This run uses the ASAP7 PDK with modified .lib files. The gates' delay, capacitance and power values were changed, so the results differ from those of the original ASAP7. The other PDK files (.lef, .gds, wire RC) are unchanged.

### src/rtl/ram_arbiter_if.sv
// ram_arbiter_if: bundle of the two requester ports and the blockram side
// of the ram_arbiter. The slave modport is the arbiter's view. The master
// modport is the view of whoever drives the requests and models the RAM.
interface ram_arbiter_if #(
    parameter int DATA_W = 16,
    parameter int ADDR_W = 12
);

    // status
    logic              init_done_o;

    // requester port 0 (CPU data port)
    logic              p0_req_i;
    logic              p0_we_i;
    logic [ADDR_W-1:0] p0_addr_i;
    logic [DATA_W-1:0] p0_wdata_i;
    logic              p0_gnt_o;
    logic              p0_rvalid_o;
    logic [DATA_W-1:0] p0_rdata_o;

    // requester port 1 (host loader / debug port)
    logic              p1_req_i;
    logic              p1_we_i;
    logic [ADDR_W-1:0] p1_addr_i;
    logic [DATA_W-1:0] p1_wdata_i;
    logic              p1_gnt_o;
    logic              p1_rvalid_o;
    logic [DATA_W-1:0] p1_rdata_o;

    // blockram side
    logic              ram_we_o;
    logic [ADDR_W-1:0] ram_addr_o;
    logic [DATA_W-1:0] ram_wdata_o;
    logic [DATA_W-1:0] ram_rdata_i;

    modport slave (
        output init_done_o,
        input  p0_req_i, p0_we_i, p0_addr_i, p0_wdata_i,
        output p0_gnt_o, p0_rvalid_o, p0_rdata_o,
        input  p1_req_i, p1_we_i, p1_addr_i, p1_wdata_i,
        output p1_gnt_o, p1_rvalid_o, p1_rdata_o,
        output ram_we_o, ram_addr_o, ram_wdata_o,
        input  ram_rdata_i
    );

    modport master (
        input  init_done_o,
        output p0_req_i, p0_we_i, p0_addr_i, p0_wdata_i,
        input  p0_gnt_o, p0_rvalid_o, p0_rdata_o,
        output p1_req_i, p1_we_i, p1_addr_i, p1_wdata_i,
        input  p1_gnt_o, p1_rvalid_o, p1_rdata_o,
        input  ram_we_o, ram_addr_o, ram_wdata_o,
        output ram_rdata_i
    );

endinterface

### src/rtl/ram_arbiter.sv
// ram_arbiter: two-requester arbiter and sequencer for a single-port
// blockram (negedge read/write). After reset it zero-fills every RAM word,
// then grants at most one access per cycle to p0 or p1. The RAM controls
// are registered. Read data comes back one cycle after the grant, together
// with a single-cycle valid strobe on the port that asked for it.
//
// Build option RAM_ARB_RR_EN: when defined, ties go round-robin, and the
// port that was not granted last wins. When undefined, p0 has fixed
// priority on ties.
module ram_arbiter #(
    parameter int DATA_W = 16,
    parameter int ADDR_W = 12
) (
    input  logic           clk,
    input  logic           rst_n,
    ram_arbiter_if.slave   bus
);

    localparam logic [ADDR_W-1:0] LAST_ADDR = '1;

    typedef enum logic {
        ST_INIT = 1'b0,
        ST_RUN  = 1'b1
    } state_t;

    state_t            state_q;
    state_t            state_d;
    logic [ADDR_W-1:0] fill_cnt_q;

    // pending read tag: valid bit plus which port issued it (1 = p1)
    logic              pend_valid_q;
    logic              pend_port_q;

`ifdef RAM_ARB_RR_EN
    // 1 when p1 received the most recent grant
    logic              rr_last_q;
`endif

    logic              tie;
    logic              p0_wins_tie;
    logic              gnt0;
    logic              gnt1;
    logic              any_gnt;
    logic              sel_we;
    logic [ADDR_W-1:0] sel_addr;
    logic [DATA_W-1:0] sel_wdata;

    // State register: INIT after reset, RUN once the fill has finished
    always_ff @(posedge clk or negedge rst_n) begin
        if (!rst_n) begin
            state_q <= ST_INIT;
        end else begin
            state_q <= state_d;
        end
    end

    // Next-state logic and arbitration; grants are only possible in RUN
    always_comb begin
        state_d = state_q;
        gnt0    = 1'b0;
        gnt1    = 1'b0;
        tie     = bus.p0_req_i & bus.p1_req_i;
`ifdef RAM_ARB_RR_EN
        p0_wins_tie = rr_last_q;
`else
        p0_wins_tie = 1'b1;
`endif
        case (state_q)
            ST_INIT: begin
                if (fill_cnt_q == LAST_ADDR) begin
                    state_d = ST_RUN;
                end
            end
            ST_RUN: begin
                if (bus.init_done_o) begin
                    gnt0 = bus.p0_req_i & (~tie | p0_wins_tie);
                    gnt1 = bus.p1_req_i & ~gnt0;
                end
            end
            default: begin
                state_d = ST_INIT;
            end
        endcase
    end

    // Mux the winning port's fields toward the RAM registers
    always_comb begin
        any_gnt   = gnt0 | gnt1;
        sel_we    = bus.p0_we_i;
        sel_addr  = bus.p0_addr_i;
        sel_wdata = bus.p0_wdata_i;
        if (gnt1) begin
            sel_we    = bus.p1_we_i;
            sel_addr  = bus.p1_addr_i;
            sel_wdata = bus.p1_wdata_i;
        end
    end

    assign bus.p0_gnt_o = gnt0;
    assign bus.p1_gnt_o = gnt1;

    // Fill counter walks every address once; init_done rises on the last one
    always_ff @(posedge clk or negedge rst_n) begin
        if (!rst_n) begin
            fill_cnt_q      <= '0;
            bus.init_done_o <= 1'b0;
        end else if (state_q == ST_INIT) begin
            fill_cnt_q <= fill_cnt_q + 1'b1;
            if (fill_cnt_q == LAST_ADDR) begin
                bus.init_done_o <= 1'b1;
            end
        end
    end

    // RAM control registers: zero writes during the fill, granted access in RUN
    always_ff @(posedge clk or negedge rst_n) begin
        if (!rst_n) begin
            bus.ram_we_o    <= 1'b0;
            bus.ram_addr_o  <= '0;
            bus.ram_wdata_o <= '0;
        end else if (state_q == ST_INIT) begin
            bus.ram_we_o    <= 1'b1;
            bus.ram_addr_o  <= fill_cnt_q;
            bus.ram_wdata_o <= '0;
        end else if (any_gnt) begin
            bus.ram_we_o    <= sel_we;
            bus.ram_addr_o  <= sel_addr;
            bus.ram_wdata_o <= sel_wdata;
        end else begin
            bus.ram_we_o    <= 1'b0;
        end
    end

    // One-cycle pending tag for a granted read, cleared by reset so it is dropped
    always_ff @(posedge clk or negedge rst_n) begin
        if (!rst_n) begin
            pend_valid_q <= 1'b0;
            pend_port_q  <= 1'b0;
        end else begin
            pend_valid_q <= any_gnt & ~sel_we;
            if (any_gnt) begin
                pend_port_q <= gnt1;
            end
        end
    end

`ifdef RAM_ARB_RR_EN
    // Remember which port won the last grant; reset says p1 so p0 wins first
    always_ff @(posedge clk or negedge rst_n) begin
        if (!rst_n) begin
            rr_last_q <= 1'b1;
        end else if (any_gnt) begin
            rr_last_q <= gnt1;
        end
    end
`endif

    // Read return: strobe the tagged port, data gated to zero when not valid
    always_comb begin
        bus.p0_rvalid_o = pend_valid_q & ~pend_port_q;
        bus.p1_rvalid_o = pend_valid_q &  pend_port_q;
        bus.p0_rdata_o  = bus.p0_rvalid_o ? bus.ram_rdata_i : '0;
        bus.p1_rdata_o  = bus.p1_rvalid_o ? bus.ram_rdata_i : '0;
    end

endmodule

### src/flat_wrapper.sv
// flat-port wrapper written by rule: the top's interface ports become plain ports
module ram_arbiter_flat 
#(
    parameter int DATA_W = 16,
    parameter int ADDR_W = 12
)
  (clk, rst_n, bus_init_done_o, bus_p0_req_i, bus_p0_we_i, bus_p0_addr_i, bus_p0_wdata_i, bus_p0_gnt_o, bus_p0_rvalid_o, bus_p0_rdata_o, bus_p1_req_i, bus_p1_we_i, bus_p1_addr_i, bus_p1_wdata_i, bus_p1_gnt_o, bus_p1_rvalid_o, bus_p1_rdata_o, bus_ram_we_o, bus_ram_addr_o, bus_ram_wdata_o, bus_ram_rdata_i);
  ram_arbiter_if #(.DATA_W(DATA_W), .ADDR_W(ADDR_W)) bus_i ();
  input  logic clk;
  input  logic rst_n;
  output wire logic [$bits(bus_i.init_done_o)-1:0] bus_init_done_o;
  input wire logic [$bits(bus_i.p0_req_i)-1:0] bus_p0_req_i;
  input wire logic [$bits(bus_i.p0_we_i)-1:0] bus_p0_we_i;
  input wire logic [$bits(bus_i.p0_addr_i)-1:0] bus_p0_addr_i;
  input wire logic [$bits(bus_i.p0_wdata_i)-1:0] bus_p0_wdata_i;
  output wire logic [$bits(bus_i.p0_gnt_o)-1:0] bus_p0_gnt_o;
  output wire logic [$bits(bus_i.p0_rvalid_o)-1:0] bus_p0_rvalid_o;
  output wire logic [$bits(bus_i.p0_rdata_o)-1:0] bus_p0_rdata_o;
  input wire logic [$bits(bus_i.p1_req_i)-1:0] bus_p1_req_i;
  input wire logic [$bits(bus_i.p1_we_i)-1:0] bus_p1_we_i;
  input wire logic [$bits(bus_i.p1_addr_i)-1:0] bus_p1_addr_i;
  input wire logic [$bits(bus_i.p1_wdata_i)-1:0] bus_p1_wdata_i;
  output wire logic [$bits(bus_i.p1_gnt_o)-1:0] bus_p1_gnt_o;
  output wire logic [$bits(bus_i.p1_rvalid_o)-1:0] bus_p1_rvalid_o;
  output wire logic [$bits(bus_i.p1_rdata_o)-1:0] bus_p1_rdata_o;
  output wire logic [$bits(bus_i.ram_we_o)-1:0] bus_ram_we_o;
  output wire logic [$bits(bus_i.ram_addr_o)-1:0] bus_ram_addr_o;
  output wire logic [$bits(bus_i.ram_wdata_o)-1:0] bus_ram_wdata_o;
  input wire logic [$bits(bus_i.ram_rdata_i)-1:0] bus_ram_rdata_i;
  assign bus_init_done_o = bus_i.init_done_o;
  assign bus_i.p0_req_i = bus_p0_req_i;
  assign bus_i.p0_we_i = bus_p0_we_i;
  assign bus_i.p0_addr_i = bus_p0_addr_i;
  assign bus_i.p0_wdata_i = bus_p0_wdata_i;
  assign bus_p0_gnt_o = bus_i.p0_gnt_o;
  assign bus_p0_rvalid_o = bus_i.p0_rvalid_o;
  assign bus_p0_rdata_o = bus_i.p0_rdata_o;
  assign bus_i.p1_req_i = bus_p1_req_i;
  assign bus_i.p1_we_i = bus_p1_we_i;
  assign bus_i.p1_addr_i = bus_p1_addr_i;
  assign bus_i.p1_wdata_i = bus_p1_wdata_i;
  assign bus_p1_gnt_o = bus_i.p1_gnt_o;
  assign bus_p1_rvalid_o = bus_i.p1_rvalid_o;
  assign bus_p1_rdata_o = bus_i.p1_rdata_o;
  assign bus_ram_we_o = bus_i.ram_we_o;
  assign bus_ram_addr_o = bus_i.ram_addr_o;
  assign bus_ram_wdata_o = bus_i.ram_wdata_o;
  assign bus_i.ram_rdata_i = bus_ram_rdata_i;
  ram_arbiter #(.DATA_W(DATA_W), .ADDR_W(ADDR_W)) u_core (.clk(clk), .rst_n(rst_n), .bus(bus_i));
endmodule
### config.mk
export PLATFORM = asap7
export DESIGN_NAME = ram_arbiter_flat
export DESIGN_NICKNAME = d
export VERILOG_FILES = /design/src/rtl/ram_arbiter_if.sv /design/src/rtl/ram_arbiter.sv /design/src/flat_wrapper.sv
export SDC_FILE = /design/constraint.sdc
export NUM_CORES = 1
export LEC_CHECK = 0
export ABC_AREA = 1
export BC_NLDM_LIB_FILES = /design/modified/asap7sc7p5t_AO_RVT_FF_nldm_211120.lib /design/modified/asap7sc7p5t_INVBUF_RVT_FF_nldm_220122.lib /design/modified/asap7sc7p5t_OA_RVT_FF_nldm_211120.lib /design/modified/asap7sc7p5t_SIMPLE_RVT_FF_nldm_211120.lib /design/modified/asap7sc7p5t_SEQ_RVT_FF_nldm_220123.lib
export BUFFER_PORTS_ARGS = -buffer_cell BUFx4_ASAP7_75t_R
export CELL_PAD_IN_SITES_DETAIL_PLACEMENT = 0
export CELL_PAD_IN_SITES_GLOBAL_PLACEMENT = 1
export CORE_MARGIN = 1
export CORE_UTILIZATION = 30
export CORNER = BC
export CTS_BUF_LIST = BUFx8_ASAP7_75t_R
export CTS_CLUSTER_SIZE = 14
export DETAILED_ROUTE_END_ITERATION = 6
export MAX_ROUTING_LAYER = M5
export PLACE_DENSITY = 0.72
export SETUP_SLACK_MARGIN = 20.0
export SLEW_MARGIN = 5
export SYNTH_ARGS = -nofsm -noshare
export SYNTH_HDL_FRONTEND = slang
export SYNTH_SLANG_ARGS = --single-unit
### constraint.sdc
# times in ps, capacitances in fF
create_clock -name clk -period 410 [get_ports clk]
set_input_delay 82 -clock clk [delete_from_list [all_inputs] [get_ports clk]]
set_output_delay 82 -clock clk [all_outputs]
set_load 1 [all_outputs]
### asap7_excerpts/config.mk
# Excerpt of asap7/config.mk
# The design's config.mk overrides what is set with ?=.
export DONT_USE_CELLS          = *x1p*_ASAP7* *xp*_ASAP7*
export DONT_USE_CELLS          += SDF* ICG*
export MIN_ROUTING_LAYER       ?= M2
export MIN_CLK_ROUTING_LAYER   ?= M4
export MAX_ROUTING_LAYER       ?= M7
### asap7_excerpts/tech.lef
# Excerpt of asap7/lef/asap7_tech_1x_201209.lef
LAYER M1
  TYPE ROUTING ;
  DIRECTION VERTICAL ;
  PITCH 0.036 ;
  WIDTH 0.018 ;
END M1
LAYER M2
  TYPE ROUTING ;
  DIRECTION HORIZONTAL ;
  WIDTH 0.018 ;
  PITCH 0.045 0.036 ;
END M2
LAYER M3
  TYPE ROUTING ;
  DIRECTION VERTICAL ;
  PITCH 0.036 ;
  WIDTH 0.018 ;
END M3
LAYER M4
  TYPE ROUTING ;
  DIRECTION HORIZONTAL ;
  PITCH 0.048 ;
  WIDTH 0.024 ;
END M4
LAYER M5
  TYPE ROUTING ;
  DIRECTION VERTICAL ;
  PITCH 0.048 ;
  WIDTH 0.024 ;
END M5
LAYER M6
  TYPE ROUTING ;
  DIRECTION HORIZONTAL ;
  PITCH 0.064 ;
  WIDTH 0.032 ;
END M6
LAYER M7
  TYPE ROUTING ;
  DIRECTION VERTICAL ;
  PITCH 0.064 ;
  WIDTH 0.032 ;
  TYPE ROUTING ;
  DIRECTION VERTICAL ;
END M7
# Excerpt of asap7/lef/asap7sc7p5t_28_R_1x_220121a.lef
SITE asap7sc7p5t
  CLASS CORE ;
  SIZE 0.054 BY 0.270 ;
END asap7sc7p5t
### asap7_excerpts/setRC.tcl
# Excerpt of asap7/setRC.tcl
# Resistance in kohm and capacitance in fF, per um of wire. Final timing uses extracted values instead.
set_layer_rc -layer M2 -resistance 4.62311E-02 -capacitance 1.84542E-01
set_layer_rc -layer M3 -resistance 3.63251E-02 -capacitance 1.53955E-01
set_layer_rc -layer M4 -resistance 2.03083E-02 -capacitance 1.89434E-01
set_layer_rc -layer M5 -resistance 1.93005E-02 -capacitance 1.71593E-01
set_layer_rc -layer M6 -resistance 1.18619E-02 -capacitance 1.76146E-01
set_layer_rc -layer M7 -resistance 1.25311E-02 -capacitance 1.47030E-01
set_wire_rc -signal -resistance 3.23151E-02 -capacitance 1.73323E-01
set_wire_rc -clock -resistance 5.13971E-02 -capacitance 1.44549E-01
### asap7_excerpts/modified/cells.lib
/* Modified .lib (not the original ASAP7 values) */
/* Excerpt of the modified library that the flow read. It holds, for a selection of cell families,
   the type with the most instances after synthesis of run 1. It also covers part of the worst setup
   path after layout of run 1. Delay tables are given for some arcs of that path, cut to the rows
   and columns near its slews and loads. Further tables are examples, with their first few index
   points only. Units and nominal conditions, the same in each file, are given once. Everything else
   is left out. */
/* /design/modified/asap7sc7p5t_AO_RVT_FF_nldm_211120.lib (modified) */
library (asap7sc7p5t_AO_RVT_FF_nldm_211120) {
  delay_model : table_lookup;
  capacitive_load_unit (1,ff);
  leakage_power_unit : "1pW";
  time_unit : "1ps";
  voltage_unit : "1V";
  input_threshold_pct_fall : 50;
  input_threshold_pct_rise : 50;
  nom_voltage : 0.77;
  output_threshold_pct_fall : 50;
  output_threshold_pct_rise : 50;
  slew_lower_threshold_pct_fall : 10;
  slew_lower_threshold_pct_rise : 10;
  slew_upper_threshold_pct_fall : 90;
  slew_upper_threshold_pct_rise : 90;
  lu_table_template (delay_template_7x7_x1) {
    variable_1 : input_net_transition;
    variable_2 : total_output_net_capacitance;
  }
  cell (AOI21x1_ASAP7_75t_R) {
    area : 0.11664;
    leakage_power () {
      value : 152.698;
    }
    pin (Y) {
      direction : output;
      function : "(!A1 * !B) + (!A2 * !B)";
      max_capacitance : 23.04;
      timing () {
        related_pin : "A1";
        timing_sense : negative_unate;
        timing_type : combinational;
        cell_rise (delay_template_7x7_x1) {
          index_1 ("5, 10");
          index_2 ("0.36, 0.72, 1.44");
          values ( \
            "6.56495, 7.70481, 9.87663", \
            "7.59919, 8.86635, 11.0758" \
          );
        }
      }
    }
    pin (A1) {
      direction : input;
      capacitance : 1.56214;
    }
    pin (A2) {
      direction : input;
      capacitance : 1.37311;
    }
    pin (B) {
      direction : input;
      capacitance : 1.56444;
    }
  }
}
/* /design/modified/asap7sc7p5t_INVBUF_RVT_FF_nldm_220122.lib (modified) */
library (asap7sc7p5t_INVBUF_RVT_FF_nldm_211120) {
  lu_table_template (delay_template_7x7_x1) {
    variable_1 : input_net_transition;
    variable_2 : total_output_net_capacitance;
  }
  power_lut_template (power_template_7x7_x1) {
    variable_1 : input_transition_time;
    variable_2 : total_output_net_capacitance;
  }
  cell (BUFx2_ASAP7_75t_R) {
    area : 0.0729;
    leakage_power () {
      value : 166.999;
    }
    pin (Y) {
      direction : output;
      function : "A";
      max_capacitance : 92.16;
    }
    pin (A) {
      direction : input;
      capacitance : 0.536649;
    }
  }
  cell (BUFx3_ASAP7_75t_R) {
    area : 0.08748;
    pin (Y) {
      direction : output;
      function : "A";
      max_capacitance : 92.16;
      timing () {
        related_pin : "A";
        timing_sense : positive_unate;
        timing_type : combinational;
        cell_rise (delay_template_7x7_x1) {
          index_1 ("10, 20");
          index_2 ("11.52, 23.04, 46.08");
          values ( \
            "22.2824, 32.2578, 52.0359", \
            "24.8887, 34.8675, 54.6606" \
          );
        }
      }
    }
    pin (A) {
      direction : input;
      capacitance : 0.644967;
    }
  }
  cell (BUFx4_ASAP7_75t_R) {
    area : 0.10206;
    pin (Y) {
      direction : output;
      function : "A";
      max_capacitance : 184.32;
      timing () {
        related_pin : "A";
        timing_sense : positive_unate;
        timing_type : combinational;
        cell_fall (delay_template_7x7_x1) {
          index_1 ("20, 40");
          index_2 ("2.88, 5.76, 11.52");
          values ( \
            "23.204, 25.7229, 29.867", \
            "29.2307, 31.8019, 35.9819" \
          );
        }
      }
    }
    pin (A) {
      direction : input;
      capacitance : 0.541228;
    }
  }
  cell (INVx1_ASAP7_75t_R) {
    area : 0.04374;
    leakage_power () {
      value : 57.7307;
    }
    pin (Y) {
      direction : output;
      function : "!A";
      max_capacitance : 46.08;
      timing () {
        related_pin : "A";
        timing_sense : negative_unate;
        timing_type : combinational;
        cell_fall (delay_template_7x7_x1) {
          index_1 ("20, 40");
          index_2 ("2.88, 5.76");
          values ( \
            "10.482, 15.5119", \
            "13.6468, 19.8924" \
          );
        }
      }
      internal_power () {
        related_pin : "A";
        rise_power (power_template_7x7_x1) {
          index_1 ("5, 10, 20");
          index_2 ("0.72, 1.44");
          values ( \
            "0.199826, 0.205802", \
            "0.192398, 0.195995", \
            "0.194993, 0.196398" \
          );
        }
      }
    }
    pin (A) {
      direction : input;
      capacitance : 0.875156;
    }
  }
}
/* /design/modified/asap7sc7p5t_OA_RVT_FF_nldm_211120.lib (modified) */
library (asap7sc7p5t_OA_RVT_FF_nldm_211120) {
  lu_table_template (delay_template_7x7_x1) {
    variable_1 : input_net_transition;
    variable_2 : total_output_net_capacitance;
  }
  cell (OA21x2_ASAP7_75t_R) {
    area : 0.10206;
    leakage_power () {
      value : 249.809;
    }
    pin (Y) {
      direction : output;
      function : "(A1 * B) + (A2 * B)";
      max_capacitance : 92.16;
      timing () {
        related_pin : "A1";
        timing_sense : positive_unate;
        timing_type : combinational;
        cell_rise (delay_template_7x7_x1) {
          index_1 ("5, 10, 20");
          index_2 ("1.44, 2.88, 5.76");
          values ( \
            "18.3049, 21.2666, 26.3398", \
            "20.0153, 22.9777, 28.0469", \
            "23.2947, 26.2266, 31.2854" \
          );
        }
      }
    }
    pin (A1) {
      direction : input;
      capacitance : 0.729661;
    }
    pin (A2) {
      direction : input;
      capacitance : 0.765218;
    }
    pin (B) {
      direction : input;
      capacitance : 0.750859;
    }
  }
}
/* /design/modified/asap7sc7p5t_SIMPLE_RVT_FF_nldm_211120.lib (modified) */
library (asap7sc7p5t_SIMPLE_RVT_FF_nldm_250407) {
  lu_table_template (delay_template_7x7) {
    variable_1 : input_net_transition;
    variable_2 : total_output_net_capacitance;
  }
  power_lut_template (power_template_7x7) {
    variable_1 : input_transition_time;
    variable_2 : total_output_net_capacitance;
  }
  cell (AND2x2_ASAP7_75t_R) {
    area : 0.08748;
    cell_leakage_power : 227.56;
    leakage_power () {
      value : 227.56;
    }
    pin (Y) {
      direction : output;
      function : "(A * B)";
      max_capacitance : 92.16;
      timing () {
        related_pin : "A";
        timing_sense : positive_unate;
        timing_type : combinational;
        cell_rise (delay_template_7x7) {
          index_1 ("5, 10, 20");
          index_2 ("1.44, 2.88");
          values ( \
            "16.7122, 19.5738", \
            "17.8277, 20.6866", \
            "19.8184, 22.6925" \
          );
        }
      }
    }
    pin (A) {
      direction : input;
      capacitance : 0.51463;
    }
    pin (B) {
      direction : input;
      capacitance : 0.52508;
    }
  }
  cell (NAND2x1_ASAP7_75t_R) {
    area : 0.08748;
    cell_leakage_power : 148.236;
    leakage_power () {
      value : 148.236;
    }
    pin (Y) {
      direction : output;
      function : "(!A) + (!B)";
      max_capacitance : 46.08;
      timing () {
        related_pin : "B";
        timing_sense : negative_unate;
        timing_type : combinational;
        cell_rise (delay_template_7x7) {
          index_1 ("20, 40, 80");
          index_2 ("1.44, 2.88, 5.76");
          values ( \
            "11.2992, 15.193, 22.0162", \
            "14.9512, 20.063, 28.0601", \
            "20.3009, 27.0021, 37.588" \
          );
        }
      }
      internal_power () {
        related_pin : "B";
        rise_power (power_template_7x7) {
          index_1 ("5, 10, 20");
          index_2 ("0.72, 1.44, 2.88");
          values ( \
            "0.256402, 0.28033, 0.302224", \
            "0.233854, 0.254614, 0.278761", \
            "0.225882, 0.238302, 0.254964" \
          );
        }
      }
    }
    pin (A) {
      direction : input;
      capacitance : 1.20846;
    }
    pin (B) {
      direction : input;
      capacitance : 1.21022;
    }
  }
  cell (NOR2x1_ASAP7_75t_R) {
    area : 0.08748;
    cell_leakage_power : 116.058;
    leakage_power () {
      value : 116.058;
    }
    pin (Y) {
      direction : output;
      function : "(!A * !B)";
      max_capacitance : 46.08;
    }
    pin (A) {
      direction : input;
      capacitance : 1.03497;
    }
    pin (B) {
      direction : input;
      capacitance : 1.04898;
    }
  }
  cell (NOR2x2_ASAP7_75t_R) {
    area : 0.1458;
    pin (Y) {
      direction : output;
      function : "(!A * !B)";
      max_capacitance : 92.16;
      timing () {
        related_pin : "A";
        timing_sense : negative_unate;
        timing_type : combinational;
        cell_fall (delay_template_7x7) {
          index_1 ("20, 40, 80");
          index_2 ("5.76, 11.52, 23.04, 46.08");
          values ( \
            "22.292, 31.3441, 49.167, 84.668", \
            "28.8119, 39.5876, 57.706, 93.1858", \
            "37.5615, 51.6927, 73.9172, 110.336" \
          );
        }
      }
    }
    pin (A) {
      direction : input;
      capacitance : 2.00289;
    }
    pin (B) {
      direction : input;
      capacitance : 2.11525;
    }
  }
  cell (OR2x2_ASAP7_75t_R) {
    area : 0.08748;
    cell_leakage_power : 276.609;
    leakage_power () {
      value : 276.609;
    }
    pin (Y) {
      direction : output;
      function : "(A) + (B)";
      max_capacitance : 92.16;
      timing () {
        related_pin : "A";
        timing_sense : positive_unate;
        timing_type : combinational;
        cell_rise (delay_template_7x7) {
          index_1 ("5, 10, 20");
          index_2 ("1.44, 2.88, 5.76");
          values ( \
            "18.5688, 21.6307, 27.0284", \
            "20.5977, 23.6517, 29.0594", \
            "24.4217, 27.4755, 32.8689" \
          );
        }
      }
    }
    pin (A) {
      direction : input;
      capacitance : 0.551154;
    }
    pin (B) {
      direction : input;
      capacitance : 0.54916;
    }
  }
  cell (TIEHIx1_ASAP7_75t_R) {
    area : 0.04374;
    cell_leakage_power : 1.56537;
    leakage_power () {
      value : 1.56537;
    }
    pin (H) {
      direction : output;
      function : "1";
    }
  }
  cell (XOR2x2_ASAP7_75t_R) {
    area : 0.16038;
    cell_leakage_power : 249.198;
    leakage_power () {
      value : 249.198;
    }
    pin (Y) {
      direction : output;
      function : "(A * !B) + (!A * B)";
      max_capacitance : 92.16;
      timing () {
        related_pin : "A";
        timing_sense : non_unate;
        timing_type : combinational;
        cell_rise (delay_template_7x7) {
          index_1 ("5, 10");
          index_2 ("1.44, 2.88");
          values ( \
            "23.0015, 25.5757", \
            "24.4626, 27.0409" \
          );
        }
      }
    }
    pin (A) {
      direction : input;
      capacitance : 1.19499;
    }
    pin (B) {
      direction : input;
      capacitance : 1.29809;
    }
  }
}
/* /design/modified/asap7sc7p5t_SEQ_RVT_FF_nldm_220123.lib (modified) */
library (asap7sc7p5t_SEQ_RVT_FF_nldm_220123) {
  lu_table_template (delay_template_7x7) {
    variable_1 : input_net_transition;
    variable_2 : total_output_net_capacitance;
  }
  power_lut_template (passive_power_template_7x1) {
    variable_1 : input_transition_time;
  }
  cell (DFFASRHQNx1_ASAP7_75t_R) {
    area : 0.37908;
    leakage_power () {
      value : 381.342;
    }
    pin (QN) {
      direction : output;
      function : "IQN";
      max_capacitance : 46.08;
      timing () {
        related_pin : "CLK";
        timing_sense : non_unate;
        timing_type : rising_edge;
        cell_rise (delay_template_7x7) {
          index_1 ("10, 20");
          index_2 ("0.72, 1.44");
          values ( \
            "35.3823, 38.6409", \
            "37.8735, 41.1325" \
          );
        }
      }
    }
    pin (CLK) {
      direction : input;
      capacitance : 0.432711;
      internal_power () {
        when : "(!D * !RESETN * !SETN * !QN)";
        rise_power (passive_power_template_7x1) {
          index_1 ("5, 10");
          values ( \
            "0.32781, 0.323067" \
          );
        }
      }
    }
    pin (D) {
      direction : input;
      capacitance : 0.536149;
    }
    pin (RESETN) {
      direction : input;
      capacitance : 0.690502;
    }
    pin (SETN) {
      direction : input;
      capacitance : 1.00144;
    }
    ff (IQN,IQNN) {
      clear : "!SETN";
      clocked_on : "CLK";
      next_state : "!D";
      preset : "!RESETN";
    }
  }
}
Results with the modified .lib:
### Use of the excerpt's cells after synthesis of run 1

Instances and area:

| cell type | count | area (µm²) |
|---|---|---|
| NAND2x1 | 143 | 12.510 |
| INVx1 | 105 | 4.593 |
| DFFASRHQNx1 | 45 | 17.059 |
| OA21x2 | 16 | 1.633 |
| OR2x2 | 13 | 1.137 |
| BUFx2 | 8 | 0.583 |
| NOR2x1 | 7 | 0.612 |
| XOR2x2 | 5 | 0.802 |
| AOI21x1 | 4 | 0.467 |
| NOR2x2 | 1 | 0.146 |
| AND2x2 | 1 | 0.087 |
| BUFx3 | 1 | 0.087 |
| TIEHIx1 | 1 | 0.044 |
| types not in the excerpt (10) | 54 | 7.786 |
| all cells | 404 | 47.545 |

### Worst setup path after layout of run 1, arc by arc

Loads are pin plus wire capacitance. Wire resistance can move a delay away from a plain table lookup.

| launch | value |
|---|---|
| kind | register to output |
| clock arrival at the launching flip-flop | 34.7 ps |

Arc by arc:

| cell type | timing arc | edges | input wire delay (ps) | slew at the input (ps) | fanout | load capacitance (fF) | arc delay (ps) | output arrival (ps) |
|---|---|---|---|---|---|---|---|---|
| DFFASRHQNx1 | CLK to QN | rise to rise | 0.0 | 11.8 | 1 | 0.67 | 35.6 | 70.3 |
| BUFx3 | A to Y | rise to rise | 0.0 | 11.7 | 14 | 19.89 | 25.9 | 96.3 |
| NOR2x2 | A to Y | rise to fall | 8.5 | 51.9 | 10 | 15.43 | 48.7 | 153.5 |
| NAND2x1 | B to Y | fall to rise | 2.6 | 69.6 | 3 | 4.25 | 29.6 | 185.7 |
| INVx1 | A to Y | rise to fall | 0.8 | 37.9 | 4 | 4.61 | 16.7 | 203.2 |
| BUFx4 | A to Y | fall to fall | 0.5 | 23.6 | 1 | 1.13 | 22.8 | 226.5 |

| at the end point | value |
|---|---|
| arrival time | 226.7 ps |
| data required time | 328.0 ps |
| path slack | 101.3 ps |

Results with the modified .lib:
==> results of run 1 <==
[per-stage QoR]
stage                     hold slack, ps  util (%)
after floorplan                     38.1         -
after detailed placement            39.5      42.3
final                               40.2      43.1
after global placement              39.8      42.3
after CTS                           40.3      43.1
after global routing                41.5      43.1
[layer usage]
| metal | track usage (%) | wire [um] |
|---|---|---|
| M2 | 15.8 | 496 |
| M3 | 12.5 | 494 |
| M4 | 2.04 | 95 |
| M5 | 2.14 | 51 |
| M6 | - | 0 |
| M7 | - | 0 |
[placed cells by master, fill, tap and decap left out, types with 2 or more instances in the layout]
cell type	n
INVx2	2
OA21x2	16
AO21x1	2
BUFx8	6
BUFx4	143
OR2x2	13
TIEHIx1	45
NOR2x1	7
DFFASRHQNx1	45
OAI21x1	9
NAND2x1	143
INVx1	105
NAND3x1	34
AOI21x1	4
BUFx3	4
XOR2x2	5
[worst max-delay path: cells and delay by family, from the launching register on]
family | cells | cell delay [ps]
buffers and inverters | 3 | 65
DFF | 1 | 36
and+or+nand+nor | 2 | 78
[kinds of logic after synthesis]
group           Yosys count
compound gates           32
xor+xnor                  6
buf+inv                 119
flops                    45
other cells               1
simple gates            201
[state kept, by name, summed over array words and instances, names as in the netlist]
name	cells
u_core.bus.init_done_o	1
u_core.bus.ram_addr_o	12
u_core.bus.ram_wdata_o	16
u_core.bus.ram_we_o	1
u_core.fill_cnt_q	12
u_core.pend_port_q	1
u_core.pend_valid_q	1
u_core.state_q	1
[layout make-up]
type,count,area share (%)
clock buffer,6,1.57
clock inverter,2,0.196
inverter,106,6.94
multi-input combinational,239,36.6
sequential,45,25.4
tap,92,4.00
tie,45,2.94
timing repair buffer,147,22.3
[power groups by stage]
stage	combinational (mW)	clock [mW]	sequential (mW)
after CTS	0.0472	0.127	0.0948
after global placement	0.0470	0	0.0971
final	0.0469	0.124	0.0949
after global routing	0.0491	0.132	0.0947
after floorplan	0.0121	0	0.0971
after detailed placement	0.0470	0	0.0971
[worst min path at each step]
stage                     slack, ps                 start  cells past startpoint                   end
final                            40  u_core.fill_cnt_q[6]                      1  u_core.fill_cnt_q[6]
after global routing             42  u_core.fill_cnt_q[6]                      1  u_core.fill_cnt_q[6]
after detailed placement         40  u_core.fill_cnt_q[6]                      1  u_core.fill_cnt_q[6]
after floorplan                  38  u_core.fill_cnt_q[6]                      1  u_core.fill_cnt_q[6]
after CTS                        40  u_core.fill_cnt_q[6]                      1  u_core.fill_cnt_q[6]
after global placement           40  u_core.fill_cnt_q[6]                      1  u_core.fill_cnt_q[6]
==> results.json, run 1 <==
{
  "synth_area_leaders": "DFFASRHQNx1, NAND2x1, NAND3x1",
  "grt_resource_usage_total_pct": 8.61,
  "synth_seq_area_share_pct": 35.9,
  "placed_cells_incl_taps": 674,
  "switching_power_mw": 0.0737,
  "root_buffer": "BUFx8",
  "syn_inst": 404,
  "io_buffer_count": 143,
  "finalPower_mw": 0.266,
  "tritoncts": "done",
  "finalWorstPathRequiredPeriod_ps": 309,
  "gp_congestion": 0.581,
  "unrepaired_setup_endpoints_after_global_routing": "no",
  "htreeDepth": 2,
  "finish.cell_count_without_fillers": 682,
  "cell_area_after_placement_um2": 65.9,
  "count_of_yosys_warnings_during_synthesis": 1,
  "post_drt_via_cell_ratio": 5.37,
  "pwr-share-comb_pct": 17.6,
  "grt_overflow_total": 0,
  "first_global_vias": 3589,
  "synth_commonest_cells": "NAND2x1, INVx1, DFFASRHQNx1",
  "worstReg2RegStart": "u_core.state_q",
  "max_freq_ghz": 3.24,
  "area.growth.synth_to_final_pct": 41.0,
  "timing.final.setup_violations": 0,
  "finalNetCount": 667,
  "number_of_gates_resized_after_cts": 0,
  "power.clock.fraction_pct": 46.7,
  "sequential_cell_area_um2": 17.1,
  "fp.dieArea_um2": 213,
  "post_cts_hold_buffer_count": 0,
  "rows": 46,
  "drc": 0,
  "synthDistinctLibCells": 23,
  "rr_worst_depth": 7,
  "endpoint": "bus_p0_gnt_o",
  "min_path_type": "flop to flop",
  "final.setup_skew_ps": 1.61,
  "critical_path.slowest_cell": "NOR2x2",
  "drt_iter0_drc": 58,
  "drt.antenna.violating_nets": 0,
  "drt_pass1_iterations": 3,
  "worst-setup-path-type": "flop to output pin",
  "yosys.area_share.simple_pct": 42.3,
  "timing.critical_path.from_type": "flop",
  "cts_buffers": 5,
  "grt_first_pass_wirelength_mm": 1.79,
  "power.internal_mw": 0.192,
  "relSlewSlack_pct": 43.4,
  "final.fill_count": 855,
  "worstPathCellList": "BUFx3 -> NOR2x2 -> NAND2x1 -> INVx1 -> BUFx4",
  "netlist.top_cell.by_area": "DFFASRHQNx1",
  "die_h_um": 14.6,
  "cp.arrival_ps": 227,
  "detail_route.wirelength_mm": 1.14,
  "p_leak_nw": 83.2,
  "detailroute.via_count": 3661,
  "worstSetupStartpoint": "u_core.state_q",
  "worst_r2r_endpoint": "u_core.bus.ram_wdata_o[2]",
  "worst_skew_pair.late_latency_ps": 35,
  "post-route-cell-area_um2": 67.1,
  "area_share_of_xor_xnor_cells_in_the_synthesized_design_pct": 2.02,
  "post-synth-top-area-fraction_pct": 35.9,
  "grt_start_max_net_pins": 46,
  "final-hold-violation-count": 0,
  "initial_standard_cell_utilization_of_the_core_pct": 30.6,
  "max_cap_viol_count": 0,
  "run_status": "complete, no violations",
  "synth-async-reset-ratio_pct": 100,
  "synthesis.area_per_instance_um2": 0.118,
  "cts_sinks": 45,
  "swShare_pct": 27.7,
  "synth-seq-cells": 45,
  "endpoint_kind": "output pin",
  "drive_above_1_share_pct": 32.7,
  "synth_compound_area_share_pct": 7.30,
  "synth_comb_area_leader": "simple AND/OR/NAND/NOR gates",
  "crit_fanout": 14,
  "place_worst_setup_slack_ps": 130,
  "insertedDiodeCount": 0,
  "ctsLongestPathBuffers": 2,
  "synthesis.area_um2": 47.5,
  "fraction_of_the_mapped_netlist_area_in_adder_cells_pct": 0,
  "pwr_density_cell_nw_per_um2": 3960,
  "floorplan.die.width_um": 14.6,
  "post-synth-top-count-cell": "NAND2x1",
  "synth_top_flop_cell": "DFFASRHQNx1",
  "cts.reportedPaths.clkPinSlew_ps": 12,
  "multiInputGateArea_um2": 24.6,
  "io_pins": 144,
  "cp_data_required_time_ps": 328,
  "tightest_slew_ps": 181,
  "seqPwrFrac_pct": 35.7,
  "post-route-period-util_pct": 75.3,
  "ff2ff_setup_slack_ps": 145,
  "timing.critical_path.slowest_cell_delay_ps": 49,
  "worst_ir_drop_vdd_mv": 1.56,
  "wl_per_cell_um": 1.67,
  "maxSlewViolCount": 0,
  "postCtsSetupBuffers": 0,
  "totalNegativeSetupSlack_ps": 0,
  "postLayoutSetupSlackWorst_ps": 101,
  "core-area_um2": 156,
  "detailedPlacementHpwl_um": 907
}
Power figures use the tool's default switching activity.
==> run 2: changes to the inputs <==
--- a/config.mk
+++ b/config.mk
@@ -17,7 +17,7 @@
 export CTS_CLUSTER_SIZE = 14
 export DETAILED_ROUTE_END_ITERATION = 6
 export MAX_ROUTING_LAYER = M5
-export PLACE_DENSITY = 0.72
+export PLACE_DENSITY = 0.75
 export SETUP_SLACK_MARGIN = 20.0
 export SLEW_MARGIN = 5
 export SYNTH_ARGS = -nofsm -noshare
==> constraint.sdc (replaced) <==
# times in ps, capacitances in fF
create_clock -name clk -period 260 [get_ports clk]
set_input_delay 52 -clock clk [delete_from_list [all_inputs] [get_ports clk]]
set_output_delay 52 -clock clk [all_outputs]
set_load 1 [all_outputs]
Results with the modified .lib:
==> results.json, run 2 (synthesized netlist as in run 1, its figures left out) <==
{
  "die_h_um": 14.6,
  "drt_iter0_drc": 80,
  "layout_top_registers": "u_core.bus.ram_wdata_o x16, u_core.bus.ram_addr_o x12, u_core.fill_cnt_q x12",
  "timing.final.setup_violations": 0,
  "relSlewSlack_pct": 72.0,
  "crit_fanout": 4,
  "worst_ir_drop_vdd_mv": 2.91,
  "final-hold-violation-count": 0,
  "unrepaired_setup_endpoints_after_global_routing": "no",
  "post-route-period-util_pct": 87.2,
  "grt-busiest-layer": "M2",
  "grt_resource_usage_total_pct": 8.86,
  "drc": 0,
  "totalNegativeSetupSlack_ps": 0,
  "worst-setup-path-type": "flop to output pin",
  "tritoncts": "done",
  "drt.antenna.violating_nets": 0,
  "first_global_vias": 3696,
  "largest_register_ff_count": 16,
  "grt_overflow_total": 0,
  "floorplan.die.width_um": 14.6,
  "htreeDepth": 2,
  "ctsLongestPathBuffers": 2,
  "finalPower_mw": 0.432,
  "detailedPlacementHpwl_um": 969,
  "timing.critical_path.from_type": "flop",
  "wl_per_cell_um": 1.72,
  "detailroute.via_count": 3674,
  "post_drt_via_cell_ratio": 5.33,
  "use_m4_pct": 2.15,
  "cp_data_required_time_ps": 208,
  "endpoint_kind": "output pin",
  "finalNetCount": 674,
  "min_path_type": "primary input to asynchronous set/reset pin",
  "final.setup_skew_ps": 1.91,
  "cp.arrival_ps": 175,
  "core-area_um2": 156,
  "cts_buffers": 5,
  "max_cap_viol_count": 0,
  "insertedDiodeCount": 0,
  "p_leak_nw": 85.1,
  "tightest_slew_ps": 89.7,
  "max_freq_ghz": 4.41,
  "grt_start_max_net_pins": 46,
  "max_flop_register": "u_core.bus.ram_wdata_o",
  "maxSlewViolCount": 0,
  "finalWorstPathRequiredPeriod_ps": 227,
  "io_buffer_count": 143,
  "post_cts_hold_buffer_count": 0,
  "area.growth.synth_to_final_pct": 42.7,
  "worstReg2RegStart": "u_core.bus.init_done_o",
  "gp_congestion": 0.615,
  "fp.dieArea_um2": 213,
  "ff2ff_setup_slack_ps": 49,
  "rr_worst_depth": 6,
  "io_pins": 144,
  "drt_pass1_iterations": 3,
  "initial_standard_cell_utilization_of_the_core_pct": 30.6,
  "drive_above_1_share_pct": 33.7,
  "cts.reportedPaths.clkPinSlew_ps": 12,
  "grt_util_m3_pct": 13.3,
  "detail_route.wirelength_mm": 1.18,
  "most_frequent_cells_in_the_layout": "NAND2x1, BUFx4, INVx1",
  "grt_first_pass_wirelength_mm": 1.83,
  "pwr_density_cell_nw_per_um2": 6370,
  "worst_r2r_endpoint": "u_core.bus.ram_addr_o[6]",
  "run_status": "complete, no violations",
  "root_buffer": "BUFx8",
  "groute.layer.m2.usage_pct": 15.4,
  "worst_skew_pair.late_latency_ps": 35,
  "rows": 46,
  "cts_sinks": 45
}
## run 2: cell count changes in the layout (fill, tap and decap cells not counted)
cell / before / now
INVx3: 1 / 0
BUFx8: 6 / 7
BUFx3: 4 / 10
BUFx6f: 0 / 1
INVx2: 2 / 3
INVx1: 105 / 104
## run 2: metal layers
layer	routed length, um	share of wire [%]
M7	0	0
M6	0	0
M5	57	4.8
M4	111	9.4
M3	534	45
M2	481	41
## run 2: where the power goes
part	switching, mW	leakage (nW)	total (mW)	internal, mW
clock	0.0824	2.10	0.208	0.125
combinational	0.0318	73.6	0.0750	0.0431
sequential	0	9.35	0.150	0.150
## run 2: how the worst max path moves through the flow
stage                     depth (start not counted)                    endpoint                    from  slack [ps]
after floorplan                                   5  u_core.bus.ram_wdata_o[12]  u_core.bus.init_done_o          49
after global placement                            6    u_core.bus.ram_addr_o[6]  u_core.bus.init_done_o          51
after detailed placement                          9         u_core.pend_valid_q            bus_p0_req_i          48
after CTS                                         4                bus_p0_gnt_o          u_core.state_q          33
after global routing                              4                bus_p0_gnt_o  u_core.bus.init_done_o          27
final                                             4                bus_p0_gnt_o          u_core.state_q          33
## run 2: final cells by class
class	instances	area, um2
fill	858	87.8
multi-input combinational	239	24.6
sequential	45	17.1
timing repair buffer	154	15.6
inverter	106	4.67
tap	92	2.68
tie	45	1.97
clock buffer	7	1.22
clock inverter	1	0.0583
## run 2: metrics by stage
stage | setup slack, ps | instance area [um2] | std cells | utilization, % | hold slack, ps
after floorplan | 48.7 | 49.5 | 448 | - | 36.4
after global placement | 50.7 | 66.5 | 681 | 42.8 | 39.9
after detailed placement | 48.4 | 66.5 | 681 | 42.8 | 40.7
after CTS | 33.0 | 67.8 | 689 | 43.6 | 30.7
after global routing | 27.5 | 67.8 | 689 | 43.6 | 30.5
final | 33.3 | 67.8 | 689 | 43.6 | 26.7
## run 2: repair_timing
| action | CTS | global route |
|---|---|---|
| setup buffers | 0 | 0 |
| endpoints found under the setup margin | 5 | 0 |
| resized for setup | 1 | 0 |
## run 2: worst max-delay path, cell delays in order (launching register included)
cell,delay (ps)
DFFASRHQNx1,51
NOR2x2,27
NAND2x1,21
INVx1,16
BUFx4,23
